File: src/rtl/imem_loader_pkg.sv
// Shared types and constants for the serial instruction-memory loader.
package imem_loader_pkg;

  typedef enum logic [2:0] {
    IDLE  = 3'd0,
    LEN   = 3'd1,
    DATA  = 3'd2,
    WRITE = 3'd3,
    ERR   = 3'd4
  } state_e;

  localparam logic [7:0] DEF_SYNC_BYTE = 8'hA5;
  localparam int         DEF_TIMEOUT   = 50000;
  localparam int         WORD_BYTES    = 4;

  // A frame is in progress in any state between the sync byte and the last write.
  function automatic logic in_frame(input state_e s);
    return (s == LEN) || (s == DATA) || (s == WRITE);
  endfunction

endpackage

File: src/rtl/imem_loader_timer.sv
// Inter-byte idle counter: expires after TIMEOUT consecutive enabled cycles without a clear.
module imem_loader_timer #(
  parameter int TIMEOUT = 50000
) (
  input  logic CLK,
  input  logic RST,
  input  logic clear_i,
  input  logic en_i,
  output logic expire_o
);

  localparam int             CNT_W = $clog2(TIMEOUT + 1);
  localparam logic [CNT_W-1:0] LIMIT = CNT_W'(TIMEOUT - 1);

  logic [CNT_W-1:0] cnt_q;
  logic [CNT_W-1:0] cnt_d;

  always_comb begin
    cnt_d = cnt_q;
    if (clear_i) begin
      cnt_d = '0;
    end else if (en_i && (cnt_q != LIMIT)) begin
      cnt_d = cnt_q + 1'b1;
    end
  end

  always_ff @(posedge CLK) begin
    if (RST) begin
      cnt_q <= '0;
    end else begin
      cnt_q <= cnt_d;
    end
  end

  // Expiry is flagged during the cycle whose closing edge is the TIMEOUT-th idle edge.
  assign expire_o = en_i && (cnt_q >= LIMIT);

endmodule

File: src/rtl/imem_loader.sv
// Serial program loader: assembles little-endian words from a UART byte stream,
// writes them into instruction memory and holds the core in reset while loading.
module imem_loader
  import imem_loader_pkg::*;
#(
  parameter int         DEPTH     = 20,
  parameter logic [7:0] SYNC_BYTE = DEF_SYNC_BYTE,
  parameter int         TIMEOUT   = DEF_TIMEOUT
) (
  input  logic        CLK,
  input  logic        RST,
  input  logic        rx_valid,
  input  logic [7:0]  rx_data,
  input  logic [31:0] pc,
  output logic        imem_we,
  output logic [31:0] imem_addr,
  output logic [31:0] imem_wd,
  output logic        core_hold,
  output logic        busy,
  output logic        error,
  output logic [4:0]  words_loaded
);

  localparam int         CW      = 5;
  localparam int         BW      = $clog2(WORD_BYTES);
  localparam logic [7:0] DEPTH_B = 8'(DEPTH);
  localparam logic [BW-1:0] LAST_LANE = BW'(WORD_BYTES - 1);

  state_e         state_q, state_d;
  logic [CW-1:0]  n_q, n_d;
  logic [CW-1:0]  widx_q, widx_d;
  logic [CW-1:0]  words_q, words_d;
  logic [BW-1:0]  bidx_q, bidx_d;
  logic [31:0]    word_q, word_d;
  logic [31:0]    addr_q, addr_d;
  logic [31:0]    wd_q, wd_d;
  logic           we_q, hold_q, busy_q, err_q;
  logic           sync_hit;
  logic           expire;

  assign sync_hit = rx_valid && (rx_data == SYNC_BYTE);

  imem_loader_timer #(
    .TIMEOUT (TIMEOUT)
  ) u_timer (
    .CLK      (CLK),
    .RST      (RST),
    .clear_i  (rx_valid || !in_frame(state_q)),
    .en_i     (in_frame(state_q)),
    .expire_o (expire)
  );

  always_comb begin
    state_d = state_q;
    n_d     = n_q;
    widx_d  = widx_q;
    words_d = words_q;
    bidx_d  = bidx_q;
    word_d  = word_q;
    addr_d  = addr_q;
    wd_d    = wd_q;
    case (state_q)
      IDLE: begin
        if (sync_hit) state_d = LEN;
      end
      LEN: begin
        if (rx_valid) begin
          if ((rx_data == 8'd0) || (rx_data > DEPTH_B)) begin
            state_d = ERR;
          end else begin
            n_d     = rx_data[CW-1:0];
            widx_d  = '0;
            bidx_d  = '0;
            state_d = DATA;
          end
        end else if (expire) begin
          state_d = ERR;
        end
      end
      DATA: begin
        if (rx_valid) begin
          word_d[8*bidx_q +: 8] = rx_data;
          bidx_d = bidx_q + 1'b1;
          if (bidx_q == LAST_LANE) begin
            wd_d    = word_d;
            addr_d  = {25'd0, widx_q, 2'b00};
            state_d = WRITE;
          end
        end else if (expire) begin
          state_d = ERR;
        end
      end
      WRITE: begin
        widx_d = widx_q + 1'b1;
        // A byte arriving alongside the write already belongs to the next word.
        if (rx_valid) begin
          word_d[7:0] = rx_data;
          bidx_d      = BW'(1);
        end
        if ((widx_q + 1'b1) == n_q) begin
          words_d = n_q;
          state_d = IDLE;
        end else if (!rx_valid && expire) begin
          state_d = ERR;
        end else begin
          state_d = DATA;
        end
      end
      ERR: begin
        if (sync_hit) state_d = LEN;
      end
      default: state_d = IDLE;
    endcase
  end

  always_ff @(posedge CLK) begin
    if (RST) begin
      state_q <= IDLE;
      n_q     <= '0;
      widx_q  <= '0;
      words_q <= '0;
      bidx_q  <= '0;
      word_q  <= '0;
      addr_q  <= '0;
      wd_q    <= '0;
      we_q    <= 1'b0;
      hold_q  <= 1'b0;
      busy_q  <= 1'b0;
      err_q   <= 1'b0;
    end else begin
      state_q <= state_d;
      n_q     <= n_d;
      widx_q  <= widx_d;
      words_q <= words_d;
      bidx_q  <= bidx_d;
      word_q  <= word_d;
      addr_q  <= addr_d;
      wd_q    <= wd_d;
      we_q    <= (state_d == WRITE);
      hold_q  <= (state_d != IDLE);
      busy_q  <= in_frame(state_d);
      err_q   <= (state_d == ERR);
    end
  end

  assign imem_we      = we_q;
  assign imem_wd      = wd_q;
  assign imem_addr    = (state_q == IDLE) ? pc : addr_q;
  assign core_hold    = hold_q;
  assign busy         = busy_q;
  assign error        = err_q;
  assign words_loaded = words_q;

endmodule

File: config.mk
export PLATFORM = ihp-sg13g2
export DESIGN_NAME = imem_loader
export DESIGN_NICKNAME = d
export VERILOG_FILES = /design/src/rtl/imem_loader_pkg.sv /design/src/rtl/imem_loader_timer.sv /design/src/rtl/imem_loader.sv
export SDC_FILE = /design/constraint.sdc
export NUM_CORES = 1
export LEC_CHECK = 0
export BUFFER_PORTS_ARGS = -buffer_cell sg13g2_buf_2
export CAP_MARGIN = 25
export CORE_MARGIN = 20
export CORE_UTILIZATION = 59
export DETAILED_ROUTE_END_ITERATION = 10
export GPL_ROUTABILITY_DRIVEN = 0
export PLACE_DENSITY = 0.87
export RECOVER_POWER = 100
export SYNTH_ARGS = -nofsm -noshare
export SYNTH_HDL_FRONTEND = slang
export SYNTH_SLANG_ARGS = --single-unit
File: constraint.sdc
create_clock -name CLK -period 2.4 [get_ports CLK]
set_input_delay 0.36 -clock CLK [delete_from_list [all_inputs] [get_ports CLK]]
set_output_delay 0.36 -clock CLK [all_outputs]
set_load 0.01 [all_outputs]
; ---- After elaboration in Yosys (flattened, before gate mapping)
; Cells that the tools add are included.
[totals]
reg_bits = 109
in_bits = 43
out_inout_bits = 73
word_cells = 88
[op_classes]
n_addsub = 4
n_lt_le_gt_ge = 2
n_eq_ne = 16
shifts = 2
n_mux = 22
bitwise_logic = 1
n_reduce_logical = 27
[ops]
columns = op, count
row1 = 5-bit negation with 34-bit output, 1
row2 = "8-bit by 34-bit variable shift with 32-bit output, first input constant", 1
row3 = 8-bit by 34-bit variable part select with 32-bit output, 1
row4 = 32-bit bitwise mux, 1
row5 = 32-bit 2-to-1 mux, 1
row6 = 3-bit 2-to-1 mux, 8
row7 = "16-bit by 1-bit adder with 16-bit output, second input constant", 1
row8 = "16-bit greater-or-equal comparator, second input constant", 1
row9 = 8-bit 2-to-1 mux, 2
row10 = "16-bit inequality test, second input constant", 1
row11 = 8-bit one-hot mux with 2 select lines, 1
row12 = "3-bit by 2-bit equality test with 1-bit output, second input constant", 4
row13 = 3-bit one-hot mux with 4 select lines, 1
row14 = 3-bit AND reduction, 4
row15 = 5-bit 2-to-1 mux, 2
row16 = 5-bit one-hot mux with 2 select lines, 1
row17 = "8-bit equality test, second input constant", 1
row18 = "8-bit by 5-bit > comparator with 1-bit output, second input constant", 1
row19 = 8-bit zero test, 1
row20 = 2-bit 2-to-1 mux, 4
row21 = "2-bit inequality test, second input constant", 4
row22 = "3-bit by 1-bit equality test with 1-bit output, second input constant", 2
row23 = "3-bit equality test, second input constant", 2
row24 = 1-bit logical OR, 6
row25 = 14 further kinds, 22

; ---- Longest topological paths before layout
; Gate-level depths: netlist of the first run.
[depth]
word_depth = 11
mapped_depth = 8
ltp_nobuf = 6

; ---- Cells and area by module
; A second synthesis of the first run with hierarchy kept.
[unflattened]
hier_cells = 558
hier_area_um2 = 9128.1
[by_module_without_submodules]
columns = module, n_inst, cells_per_inst, area_per_inst_um2, seq_area_each_um2
row1 = imem_loader, 1, 466, 7529.6, 4115.1
row2 = imem_loader_timer, 1, 92, 1598.5, 783.8

; ---- Worst setup path before layout of the first run
; Ideal clock, no wire load.
[synth_timing]
kind = register to output
from = reg state_q[1]
to = out imem_addr[4]
arrival_time_ns = 0.972
t_required_ns = 2.040
path_slack_ns = 1.068
stages_incl_launch_ff = 7
n_path_buf = 3
path_cell_list = dfrbpq_1 -> buf_8 -> or2_1 -> buf_1 -> nor2_1 -> buf_1 -> mux2_1
[synth_via]
elab_chain_len = 2
[synth_rtl]
columns = item, line_no
row1 = from (decl), imem_loader.sv:29  ; state_e state_q, state_d;
row2 = from (signal assigned), imem_loader.sv:131  ; state_q <= state_d;
row3 = 3-bit zero test, imem_loader.sv:148  ; assign imem_addr = (state_q == IDLE) ? pc : addr_q;
row4 = 32-bit 2-to-1 mux, imem_loader.sv:148
row5 = to (decl), imem_loader.sv:16  ; output logic [31:0] imem_addr,
; Every way passes these cells.

; ---- Worst setup path after layout of the first run
[layout_timing]
from = reg state_q[1]
to = out imem_addr[11]
; Same word-level chain as after synthesis.

==> load_flow_metrics.sql, run 1 <==
INSERT INTO impl_metrics (metric_group, metric, value, unit) VALUES
('routing', 'detail_route.drc_violations', '0', ''),
('worst_setup_path', 'cp-start-kind', 'register', ''),
('logic_synthesis', 'synth-main-ff-cell', 'sg13g2_dfrbpq_1', ''),
('logic_synthesis', 'synth.yosys.seq_area_share', '52.4', '%'),
('clocking', 'clock_tree_from_tritoncts', 'built', ''),
('sta', 'grt_setup_unrepaired', 'no', ''),
('sta', 'worst_slew_margin_rel', '69.9', '%'),
('floorplanning', 'core_region_area', '15200', 'um2'),
('worst_setup_path', 'critical_setup_path_kind', 'reg2out', ''),
('job', 'drv_cap', '0', ''),
('floorplanning', 'die_w', '166', 'um'),
('status', 'violated_checks', 'fanout limit', ''),
('clocking', 'htree_num_levels', '4', ''),
('clocking', 'cts_sinks', '100', ''),
('worst_setup_path', 'timing.critical_path.fanout_max', '8', ''),
('min_path', 'min_path_type', 'in2reg', ''),
('sta', 'drv_fanout', '1', ''),
('placement', 'dp_hpwl', '14.6', 'mm'),
('worst_setup_path', 'reg2reg_from', 'state_q[1]', ''),
('pwr', 'power.density_cell_area', '296', 'nW/um2'),
('global_route', 'overall_global_routing_resource_usage', '8.94', '%'),
('sta', 'worst_clock_skew', '4.65', 'ps'),
('sta', 'final_max_slew_viol_count', '0', ''),
('logic_synthesis', 'synth.cells.most_frequent', 'sg13g2_nand2_1 (123), sg13g2_dfrbpq_1 (100), sg13g2_a21oi_1 (75)', ''),
('routing', 'drt_pass1_iterations', '4', ''),
('layout', 'finish.cell_count_without_fillers', '804', ''),
('floorplanning', 'initial_core_util', '61.7', '%'),
('routing', 'drt-vias-per-instance', '5.44', ''),
('pwr', 'p_leak', '0.301', 'uW'),
('pwr', 'p_comb_share', '3.4', '%'),
('clocking', 'cts_buffer_depth', '2', ''),
('logic_synthesis', 'synth_area_leaders', 'sg13g2_dfrbpq_1 (52%), sg13g2_nand2_1 (9.5%), sg13g2_a21oi_1 (7.3%)', ''),
('clocking', 'worstSkewPairLatency', '340', 'ps'),
('floorplanning', 'io_pins', '116', ''),
('logic_synthesis', 'ys_warn_count', '1', ''),
('clocking', 'clkSlewWorstSetupHoldPaths', '40', 'ps'),
('sta', 'whs', '257', 'ps'),
('logic_synthesis', 'synth.ff_latch_count', '100', ''),
('worst_setup_path', 'worst-endpoint-required', '2040', 'ps'),
('pwr', 'switching_share', '14.7', '%'),
('pwr', 'total_switching_power', '483', 'uW'),
('clocking', 'cts_resized', '0', ''),
('worst_setup_path', 'crit_start', 'state_q[1]', ''),
('routing', 'vias', '4371', ''),
('global_route', 'grt_start_max_net_pins', '17', ''),
('global_route', 'total_gr_overflow', '0', ''),
('floorplanning', 'fp.dieH', '166', 'um'),
('global_route', 'antenna_found_initial', '0', ''),
('placement', 'port_buffers', '115', ''),
('sta', 'fmax', '485', 'MHz'),
('sta', 'tns', '0', 'ps'),
('logic_synthesis', 'post-synth-top-count-cell', 'sg13g2_nand2_1', ''),
('clocking', 'cts_hold_buffers', '0', ''),
('clocking', 'post-cts-setup-buffer-count', '0', ''),
('worst_setup_path', 'timing.rr.end', 'imem_wd[30]', ''),
('logic_synthesis', 'synth_cell_types', '37', ''),
('routing', 'drt_first_iter_violations', '247', ''),
('global_route', 'grt_pass1_wl', '28.9', 'mm'),
('clocking', 'cts-buffers-inserted', '17', ''),
('layout', 'layout-area-overhead-vs-synth', '18.8', '%'),
('status', 'run_status', 'finished with violations', ''),
('floorplanning', 'design.die.area', '27500', 'um2'),
('pwr', 'report.power.total', '3290', 'uW'),
('pwr', 'p_seq_share', '68.4', '%'),
('sta', 'layout_worst_path_cycle_share', '85.9', '%'),
('global_route', 'first_global_vias', '4420', ''),
('layout', 'final_nets', '837', ''),
('floorplanning', 'placement_rows', '32', ''),
('worst_setup_path', 'end_kind', 'output pin', ''),
('logic_synthesis', 'post_synth_inst_count', '568', ''),
('sta', 'finalCriticalPeriod', '2060', 'ps');
-- worst max-delay path, stage by stage, from the launching register on --
cell and delay [ps]:
sg13g2_dfrbpq_1 250, sg13g2_or2_1 190, sg13g2_nor2_1 300, sg13g2_buf_1 220, sg13g2_buf_1 180, sg13g2_and2_1 130, sg13g2_buf_1 100
-- metal layers --
layer   vias to the layer above  routed length, um  GRT usage (%)
Metal1                     2307                  -              -
Metal2                     1941               9370           22.6
Metal3                      119               8120           14.1
Metal4                        4                713         0.0162
Metal5                        -                 34              0
-- worst min-delay path by stage --
stage	from	endpoint	slack, ps	cells past startpoint
floorplan	u_timer.cnt_q[6]	u_timer.cnt_q[6]	260	2
global placement	u_timer.cnt_q[6]	u_timer.cnt_q[6]	280	2
detailed placement	u_timer.cnt_q[6]	u_timer.cnt_q[6]	280	2
CTS	rx_data[6]	word_q[6]	240	3
global route	rx_data[4]	word_q[20]	230	3
finish	rx_data[6]	word_q[6]	260	3
-- metrics by stage --
step	instance area (um2)	util, %	worst slack, ps
2_1_floorplan	10100	-	1070
3_3_place_gp	10800	71.4	758
3_5_place_dp	10800	71.4	578
4_1_cts	11300	74.4	310
5_1_grt	11100	73.3	167
6_report	11100	73.3	338
-- registers in the layout, indices dropped and copies added, names as in the netlist --
name,count
imem_wd,32
word_q,24
u_timer.cnt_q,16
addr_q,5
n_q,5
widx_q,5
words_loaded,5
state_q,3
bidx_q,2
busy,1
core_hold,1
imem_we,1
-- placed cells by master, fill, tap and decap left out, types with 25 or more instances in the layout --
| master | synthesis | final |
|---|---|---|
| sg13g2_buf_2 | 11 | 41 |
| sg13g2_buf_1 | 25 | 114 |
| sg13g2_nor2_1 | 28 | 29 |
| sg13g2_nand2_1 | 123 | 123 |
| sg13g2_a21oi_1 | 75 | 77 |
| sg13g2_and2_1 | 34 | 34 |
| sg13g2_tiehi | 1 | 100 |
| sg13g2_dfrbpq_1 | 100 | 100 |
| sg13g2_inv_1 | 15 | 27 |
| sg13g2_nand2b_1 | 24 | 25 |
-- layout make-up --
type | instances | area [um2]
inverters | 15 | 81.6
clock buffers | 17 | 392
multi-input cells | 405 | 3750
fillers | 720 | 4040
flip-flops and latches | 100 | 4900
repair buffers | 155 | 1200
clock inverters | 12 | 65.3
tie cells | 100 | 726
-- power groups by stage --
| stage | registers (uW) | logic (uW) | clock network (uW) |
|---|---|---|---|
| floorplan | 2280 | 58.4 | 0 |
| global placement | 2280 | 111 | 0 |
| detailed placement | 2280 | 113 | 0 |
| CTS | 2250 | 113 | 955 |
| global route | 2250 | 122 | 1020 |
| finish | 2250 | 111 | 931 |
-- cell families (layout without fill, tap and decap cells) --
kind of cell	after synthesis	count (layout)	synth area share, %
AOI/OAI and AO/OA	104	104	10.9
xor gates and xnor gates	17	17	2.64
buffers and inverters	62	199	7.06
DFF	100	100	52.4
muxes	10	10	1.94
other	1	100	0.0776
and+or+nand+nor	274	274	25.0
Power figures use the tool's default switching activity.
==> run 2: changes to the inputs <==
- REMOVE_ABC_BUFFERS: unset -> 1
==> load_flow_metrics.sql, run 2 (same netlist as run 1, synthesis figures left out) <==
INSERT INTO impl_metrics (metric_group, metric, value, unit) VALUES
('status', 'run_status', 'finished with violations', ''),
('status', 'violated_checks', 'fanout limit', ''),
('sta', 'final_max_slew_viol_count', '0', ''),
('worst_setup_path', 'worst-endpoint-required', '2040', 'ps'),
('routing', 'drt-vias-per-instance', '5.48', ''),
('pwr', 'maximum_resistive_drop_on_vdd', '5680', 'uV'),
('layout', 'final_design_utilization', '73.3', '%'),
('floorplanning', 'tapcell_count', '0', ''),
('clocking', 'cts_hold_buffers', '0', ''),
('global_route', 'total_gr_overflow', '0', ''),
('worst_setup_path', 'cp_num_cells', '6', ''),
('layout', 'largest_register_ff_count', '32', ''),
('clocking', 'cts_buffer_depth', '2', ''),
('routing', 'drt_wl_total', '17.9', 'mm'),
('routing', 'wl_metal4', '778', 'um'),
('sta', 'worst_slew_margin_rel', '79.1', '%'),
('worst_setup_path', 'critPathBufInv', '3', ''),
('routing', 'detail_route.drc_violations', '0', ''),
('sta', 'timing_worst_slew_pin_value', '524', 'ps'),
('layout', 'layout.cells.most_common_list', 'sg13g2_nand2_1 (123), sg13g2_buf_1 (114), sg13g2_dfrbpq_1 (100), sg13g2_tiehi (100), sg13g2_a21oi_1 (80)', ''),
('worst_setup_path', 'cp_max_stage_cell', 'sg13g2_dfrbpq_1', ''),
('routing', 'vias', '4408', ''),
('placement', 'port_buffers', '115', ''),
('sta', 'drv_fanout', '1', ''),
('floorplanning', 'placement_rows', '32', ''),
('placement', 'dp_hpwl', '14.2', 'mm'),
('clocking', 'clockRootBuffer', 'sg13g2_buf_4', ''),
('sta', 'layout_worst_path_cycle_share', '78.2', '%'),
('job', 'drv_cap', '0', ''),
('layout', 'finish.instance_area', '11100', 'um2'),
('pwr', 'p_leak', '0.296', 'uW'),
('worst_setup_path', 'critical_path.top_delay_family', 'simple AND/OR/NAND/NOR gates', ''),
('global_route', 'antenna_found_initial', '0', ''),
('layout', 'final_nets', '838', ''),
('routing', 'route.antenna.remaining_nets', '0', ''),
('floorplanning', 'io_pins', '116', ''),
('routing', 'wl_metal3', '6.71', 'mm'),
('floorplanning', 'die_w', '166', 'um'),
('floorplanning', 'fp.dieH', '166', 'um'),
('placement', 'cell_area_after_placement', '10800', 'um2'),
('worst_setup_path', 'crit_arrival', '1520', 'ps'),
('min_path', 'min_path_type', 'in2reg', ''),
('floorplanning', 'design.die.area', '27500', 'um2'),
('worst_setup_path', 'critPathMostFrequentCell', 'sg13g2_buf_1', ''),
('layout', 'layout-area-overhead-vs-synth', '18.8', '%'),
('routing', 'avg_wl_per_cell', '22.2', 'um'),
('min_path', 'hold-path-cell-count', '3', ''),
('pwr', 'power.density_cell_area', '298', 'nW/um2'),
('sta', 'setup_ws_post_layout', '524', 'ps'),
('global_route', 'grt_pass1_wl', '28.9', 'mm'),
('worst_setup_path', 'path_cells', 'or2_1, nor2_1, buf_1, buf_1, and2_1, buf_1', ''),
('sta', 'setup_viol', '0', ''),
('routing', 'drt_first_iter_violations', '248', ''),
('worst_setup_path', 'critical_path.max_stage_delay', '240', 'ps'),
('clocking', 'clock_tree_from_tritoncts', 'built', ''),
('clocking', 'clkSlewWorstSetupHoldPaths', '40', 'ps'),
('worst_setup_path', 'critical_setup_path_kind', 'reg2out', ''),
('worst_setup_path', 'timing.critical_path.fanout_max', '8', ''),
('clocking', 'post-cts-setup-buffer-count', '0', ''),
('pwr', 'switching_share', '15.0', '%'),
('sta', 'hold_violations', '0', ''),
('routing', 'route.layer.metal2.wl', '10.4', 'mm'),
('routing', 'drt_pass1_iterations', '4', ''),
('sta', 'fmax', '533', 'MHz'),
('global_route', 'grt_start_max_net_pins', '17', ''),
('sta', 'worst_clock_skew', '4.60', 'ps'),
('pwr', 'p_comb_share', '3.3', '%'),
('clocking', 'htree_num_levels', '4', ''),
('pwr', 'share_clk_of_total_power', '28.7', '%'),
('global_route', 'first_global_vias', '4400', ''),
('clocking', 'cts_resized', '0', ''),
('worst_setup_path', 'rr_worst_depth', '6', ''),
('layout', 'antenna_cells_inserted', '0', ''),
('sta', 'finalCriticalPeriod', '1880', 'ps'),
('sta', 'grt_setup_unrepaired', 'no', ''),
('pwr', 'internal_power', '2810', 'uW'),
('pwr', 'total_switching_power', '495', 'uW'),
('floorplanning', 'initial_core_util', '61.7', '%'),
('pwr', 'p_seq_share', '68.1', '%'),
('clocking', 'cts-buffers-inserted', '17', ''),
('layout', 'post_route_cells_drive_above_1_share', '8.20', '%'),
('layout', 'layout_commonest_cell', 'sg13g2_nand2_1', ''),
('placement', 'post_placement_setup_slack', '667', 'ps'),
('worst_setup_path', 'cp-start-kind', 'register', ''),
('clocking', 'worstSkewPairLatency', '350', 'ps'),
('worst_setup_path', 'end_kind', 'output pin', ''),
('clocking', 'cts_sinks', '100', ''),
('global_route', 'overall_global_routing_resource_usage', '8.92', '%'),
('floorplanning', 'core_region_area', '15200', 'um2');
[run 2: layout make-up]
type                       instances  area, um2
sequential                       100       4900
fill                             746       4050
multi-input combinational        405       3730
timing repair buffer             156       1210
tie                              100        726
clock buffer                      17        392
inverter                          15       81.6
clock inverter                    12       65.3
[run 2: worst paths after layout]
check,from,end,slack [ps]
worst max register to register,state_q[1],imem_wd[23],730
worst min-delay path,rx_data[6],imem_wd[30],230
worst max-delay path,state_q[1],imem_addr[29],520
worst min register to register,u_timer.cnt_q[6],u_timer.cnt_q[6],290
[run 2: worst min-delay path, stage by stage]
cell	delay (ps)
sg13g2_buf_2	90
sg13g2_nand2_1	40
sg13g2_a21oi_1	50
[run 2: metrics by stage]
stage	TNS (ps)	hold slack [ps]	total power, uW	instances
after floorplan	-109	264	2320	620
after detailed placement	0	280	2390	776
final	0	228	3310	805
after global routing	0	224	3390	805
after CTS	0	219	3320	805
after global placement	0	279	2390	776
[run 2: layer usage]
| layer | part of all wire, % | track usage [%] | vias up |
|---|---|---|---|
| Metal1 | - | - | 2305 |
| Metal2 | 58 | 25.7 | 1974 |
| Metal3 | 38 | 11.6 | 129 |
| Metal4 | 4.4 | 0.146 | 0 |
| Metal5 | 0 | 0 | - |
[run 2: power groups by stage]
| stage | Combinational, uW | Sequential (uW) | Clock (uW) |
|---|---|---|---|
| after detailed placement | 111 | 2280 | 0 |
| after global routing | 120 | 2250 | 1020 |
| after CTS | 112 | 2250 | 962 |
| after floorplan | 40.3 | 2280 | 0 |
| final | 108 | 2250 | 948 |
| after global placement | 109 | 2280 | 0 |
==> run 3: changes to the inputs <==
- CORE_UTILIZATION: 59 -> 55
- PLACE_DENSITY: 0.87 -> 0.82
- clock period: 2.4 -> 1.8 ns (I/O delays scaled with it)
==> load_flow_metrics.sql, run 3 (same netlist as run 1, synthesis figures left out) <==
INSERT INTO impl_metrics (metric_group, metric, value, unit) VALUES
('status', 'run_status', 'finished with violations', ''),
('status', 'violated_checks', 'fanout limit', ''),
('worst_setup_path', 'crit_start', 'state_q[1]', ''),
('floorplanning', 'initial_core_util', '57.6', '%'),
('worst_setup_path', 'timing.rr.end', 'imem_wd[8]', ''),
('placement', 'cell_area_after_placement', '10800', 'um2'),
('min_path', 'holdPathEnd', 'word_q[17]', ''),
('layout', 'layout-area-overhead-vs-synth', '19.4', '%'),
('pwr', 'maximum_resistive_drop_on_vdd', '6590', 'uV'),
('min_path', 'min_path_type', 'in2reg', ''),
('sta', 'finalCriticalPeriod', '1650', 'ps'),
('pwr', 'p_comb_share', '3.3', '%'),
('floorplanning', 'placement_rows', '33', ''),
('sta', 'final_max_slew_viol_count', '0', ''),
('floorplanning', 'die_w', '170', 'um'),
('routing', 'drt-vias-per-instance', '5.33', ''),
('clocking', 'clock_tree_from_tritoncts', 'built', ''),
('pwr', 'internal_power', '3750', 'uW'),
('routing', 'drt_first_iter_violations', '362', ''),
('clocking', 'worstSkewPairLatency', '340', 'ps'),
('routing', 'vias', '4321', ''),
('sta', 'worst_clock_skew', '4.18', 'ps'),
('global_route', 'antenna_found_initial', '0', ''),
('clocking', 'htree_num_levels', '4', ''),
('global_route', 'first_global_vias', '4212', ''),
('global_route', 'grt_pass1_wl', '27.4', 'mm'),
('sta', 'worst_slew_margin_rel', '83.0', '%'),
('sta', 'layout_worst_path_cycle_share', '91.6', '%'),
('layout', 'finish.instance_area', '11200', 'um2'),
('layout', 'final_nets', '843', ''),
('global_route', 'overall_global_routing_resource_usage', '8.16', '%'),
('clocking', 'cts-buffers-inserted', '17', ''),
('routing', 'drt_pass1_iterations', '4', ''),
('placement', 'post_placement_setup_slack', '271', 'ps'),
('routing', 'route.layer.metal2.wl', '9.25', 'mm'),
('job', 'drv_cap', '0', ''),
('worst_setup_path', 'reg2reg_from', 'state_q[2]', ''),
('global_route', 'grt_start_max_net_pins', '17', ''),
('pwr', 'power.density_cell_area', '393', 'nW/um2'),
('sta', 'grt_setup_unrepaired', 'no', ''),
('clocking', 'cts_sinks', '100', ''),
('layout', 'layout.cells.most_common_list', 'sg13g2_nand2_1 (123), sg13g2_buf_1 (117), sg13g2_dfrbpq_1 (100), sg13g2_tiehi (100), sg13g2_a21oi_1 (77)', ''),
('global_route', 'total_gr_overflow', '0', ''),
('pwr', 'total_switching_power', '637', 'uW'),
('placement', 'dp_hpwl', '14.1', 'mm'),
('sta', 'timing_worst_slew_pin_value', '427', 'ps'),
('placement', 'port_buffers', '115', ''),
('worst_setup_path', 'critical_path.max_stage_delay', '230', 'ps'),
('worst_setup_path', 'cp_max_stage_cell', 'sg13g2_dfrbpq_1', ''),
('worst_setup_path', 'critical_setup_path_kind', 'reg2out', ''),
('routing', 'route.antenna.remaining_nets', '0', ''),
('clocking', 'clockRootBuffer', 'sg13g2_buf_4', ''),
('worst_setup_path', 'timing.critical_path.fanout_max', '8', ''),
('layout', 'antenna_cells_inserted', '0', ''),
('sta', 'setup_viol', '0', ''),
('layout', 'post_route_cells_drive_above_1_share', '8.77', '%'),
('pwr', 'share_clk_of_total_power', '28.2', '%'),
('routing', 'wl_metal4', '663', 'um'),
('clocking', 'cts_buffer_depth', '2', ''),
('worst_setup_path', 'path_cells', 'or2_1, nor2_2, buf_1, buf_1, mux2_1, buf_1', ''),
('floorplanning', 'fp.dieH', '170', 'um'),
('worst_setup_path', 'end_kind', 'output pin', ''),
('layout', 'largest_register_ff_count', '32', ''),
('sta', 'fmax', '606', 'MHz'),
('routing', 'wl_metal3', '7.78', 'mm'),
('sta', 'tns', '0', 'ps'),
('layout', 'layout_commonest_cell', 'sg13g2_nand2_1', ''),
('min_path', 'min-delay-start', 'RST', ''),
('sta', 'drv_fanout', '1', ''),
('clocking', 'cts_hold_buffers', '0', ''),
('floorplanning', 'design.die.area', '29000', 'um2'),
('clocking', 'clkSlewWorstSetupHoldPaths', '40', 'ps'),
('routing', 'avg_wl_per_cell', '21.8', 'um'),
('floorplanning', 'io_pins', '116', ''),
('worst_setup_path', 'rrSetupSlack', '270', 'ps'),
('floorplanning', 'tapcell_count', '0', ''),
('worst_setup_path', 'cp-start-kind', 'register', ''),
('worst_setup_path', 'crit_arrival', '1380', 'ps'),
('floorplanning', 'core_region_area', '16200', 'um2'),
('worst_setup_path', 'worst-endpoint-required', '1530', 'ps'),
('routing', 'detail_route.drc_violations', '0', ''),
('worst_setup_path', 'critPathMostFrequentCell', 'sg13g2_buf_1', ''),
('worst_setup_path', 'rr_worst_depth', '6', ''),
('pwr', 'p_leak', '0.357', 'uW'),
('pwr', 'p_seq_share', '68.5', '%'),
('min_path', 'hold-path-cell-count', '2', ''),
('routing', 'drt_wl_total', '17.7', 'mm'),
('sta', 'hold_violations', '0', ''),
('sta', 'setup_ws_post_layout', '150', 'ps'),
('pwr', 'switching_share', '14.5', '%');
run 3: power groups by stage:
| stage | Sequential (uW) | Clock (uW) | Combinational [uW] |
|---|---|---|---|
| global route | 3000 | 1350 | 163 |
| global placement | 3040 | 0 | 147 |
| floorplan | 3040 | 0 | 53.7 |
| finish | 3000 | 1240 | 147 |
| CTS | 3000 | 1270 | 151 |
| detailed placement | 3040 | 0 | 150 |
run 3: repair_timing:
| item | 4_1_cts | 5_1_grt |
|---|---|---|
| resized for setup | 1 | 0 |
| setup buffers | 0 | 3 |
| pin swaps | 0 | 1 |
| setup endpoints to repair | 3 | 2 |
run 3: worst max path at each step:
stage | cells after the start | to | slack, ps
finish | 6 | imem_addr[6] | 150
global route | 6 | imem_addr[6] | 40
CTS | 5 | imem_addr[27] | 130
detailed placement | 6 | imem_wd[29] | 270
global placement | 6 | imem_wd[26] | 360
floorplan | 6 | core_hold | -670
run 3: per-layer routing:
layer   GRT usage [%]  vias up  share of wire, %
Metal1              -     2320                 -
Metal3           12.3      104                44
Metal5              0        -                 0
Metal4         0.0476        0               3.7
Metal2           21.3     1897                52
run 3: cell type report:
cell class / count / area [um2]
clock buffer: 17 / 392
clock inverter: 12 / 65.3
fill: 851 / 5070
inverter: 15 / 81.6
multi-input combinational: 405 / 3750
sequential: 100 / 4900
tie: 100 / 726
timing repair buffer: 161 / 1250
run 3: per-stage QoR:
step	utilization (%)	power, uW	std cells	hold slack [ps]
2_1_floorplan	-	3090	620	264
3_3_place_gp	66.8	3180	776	281
3_5_place_dp	66.8	3190	776	284
4_1_cts	69.6	4420	805	120
5_1_grt	68.8	4510	810	113
6_report	68.8	4380	810	130
run 3: critical path, delay by kind of cell, from the launching register on:
kind	cells	cell delay (ps)
buffers and inverters	3	360
AND/OR/NAND/NOR	2	280
flip-flops	1	230
multiplexers	1	180
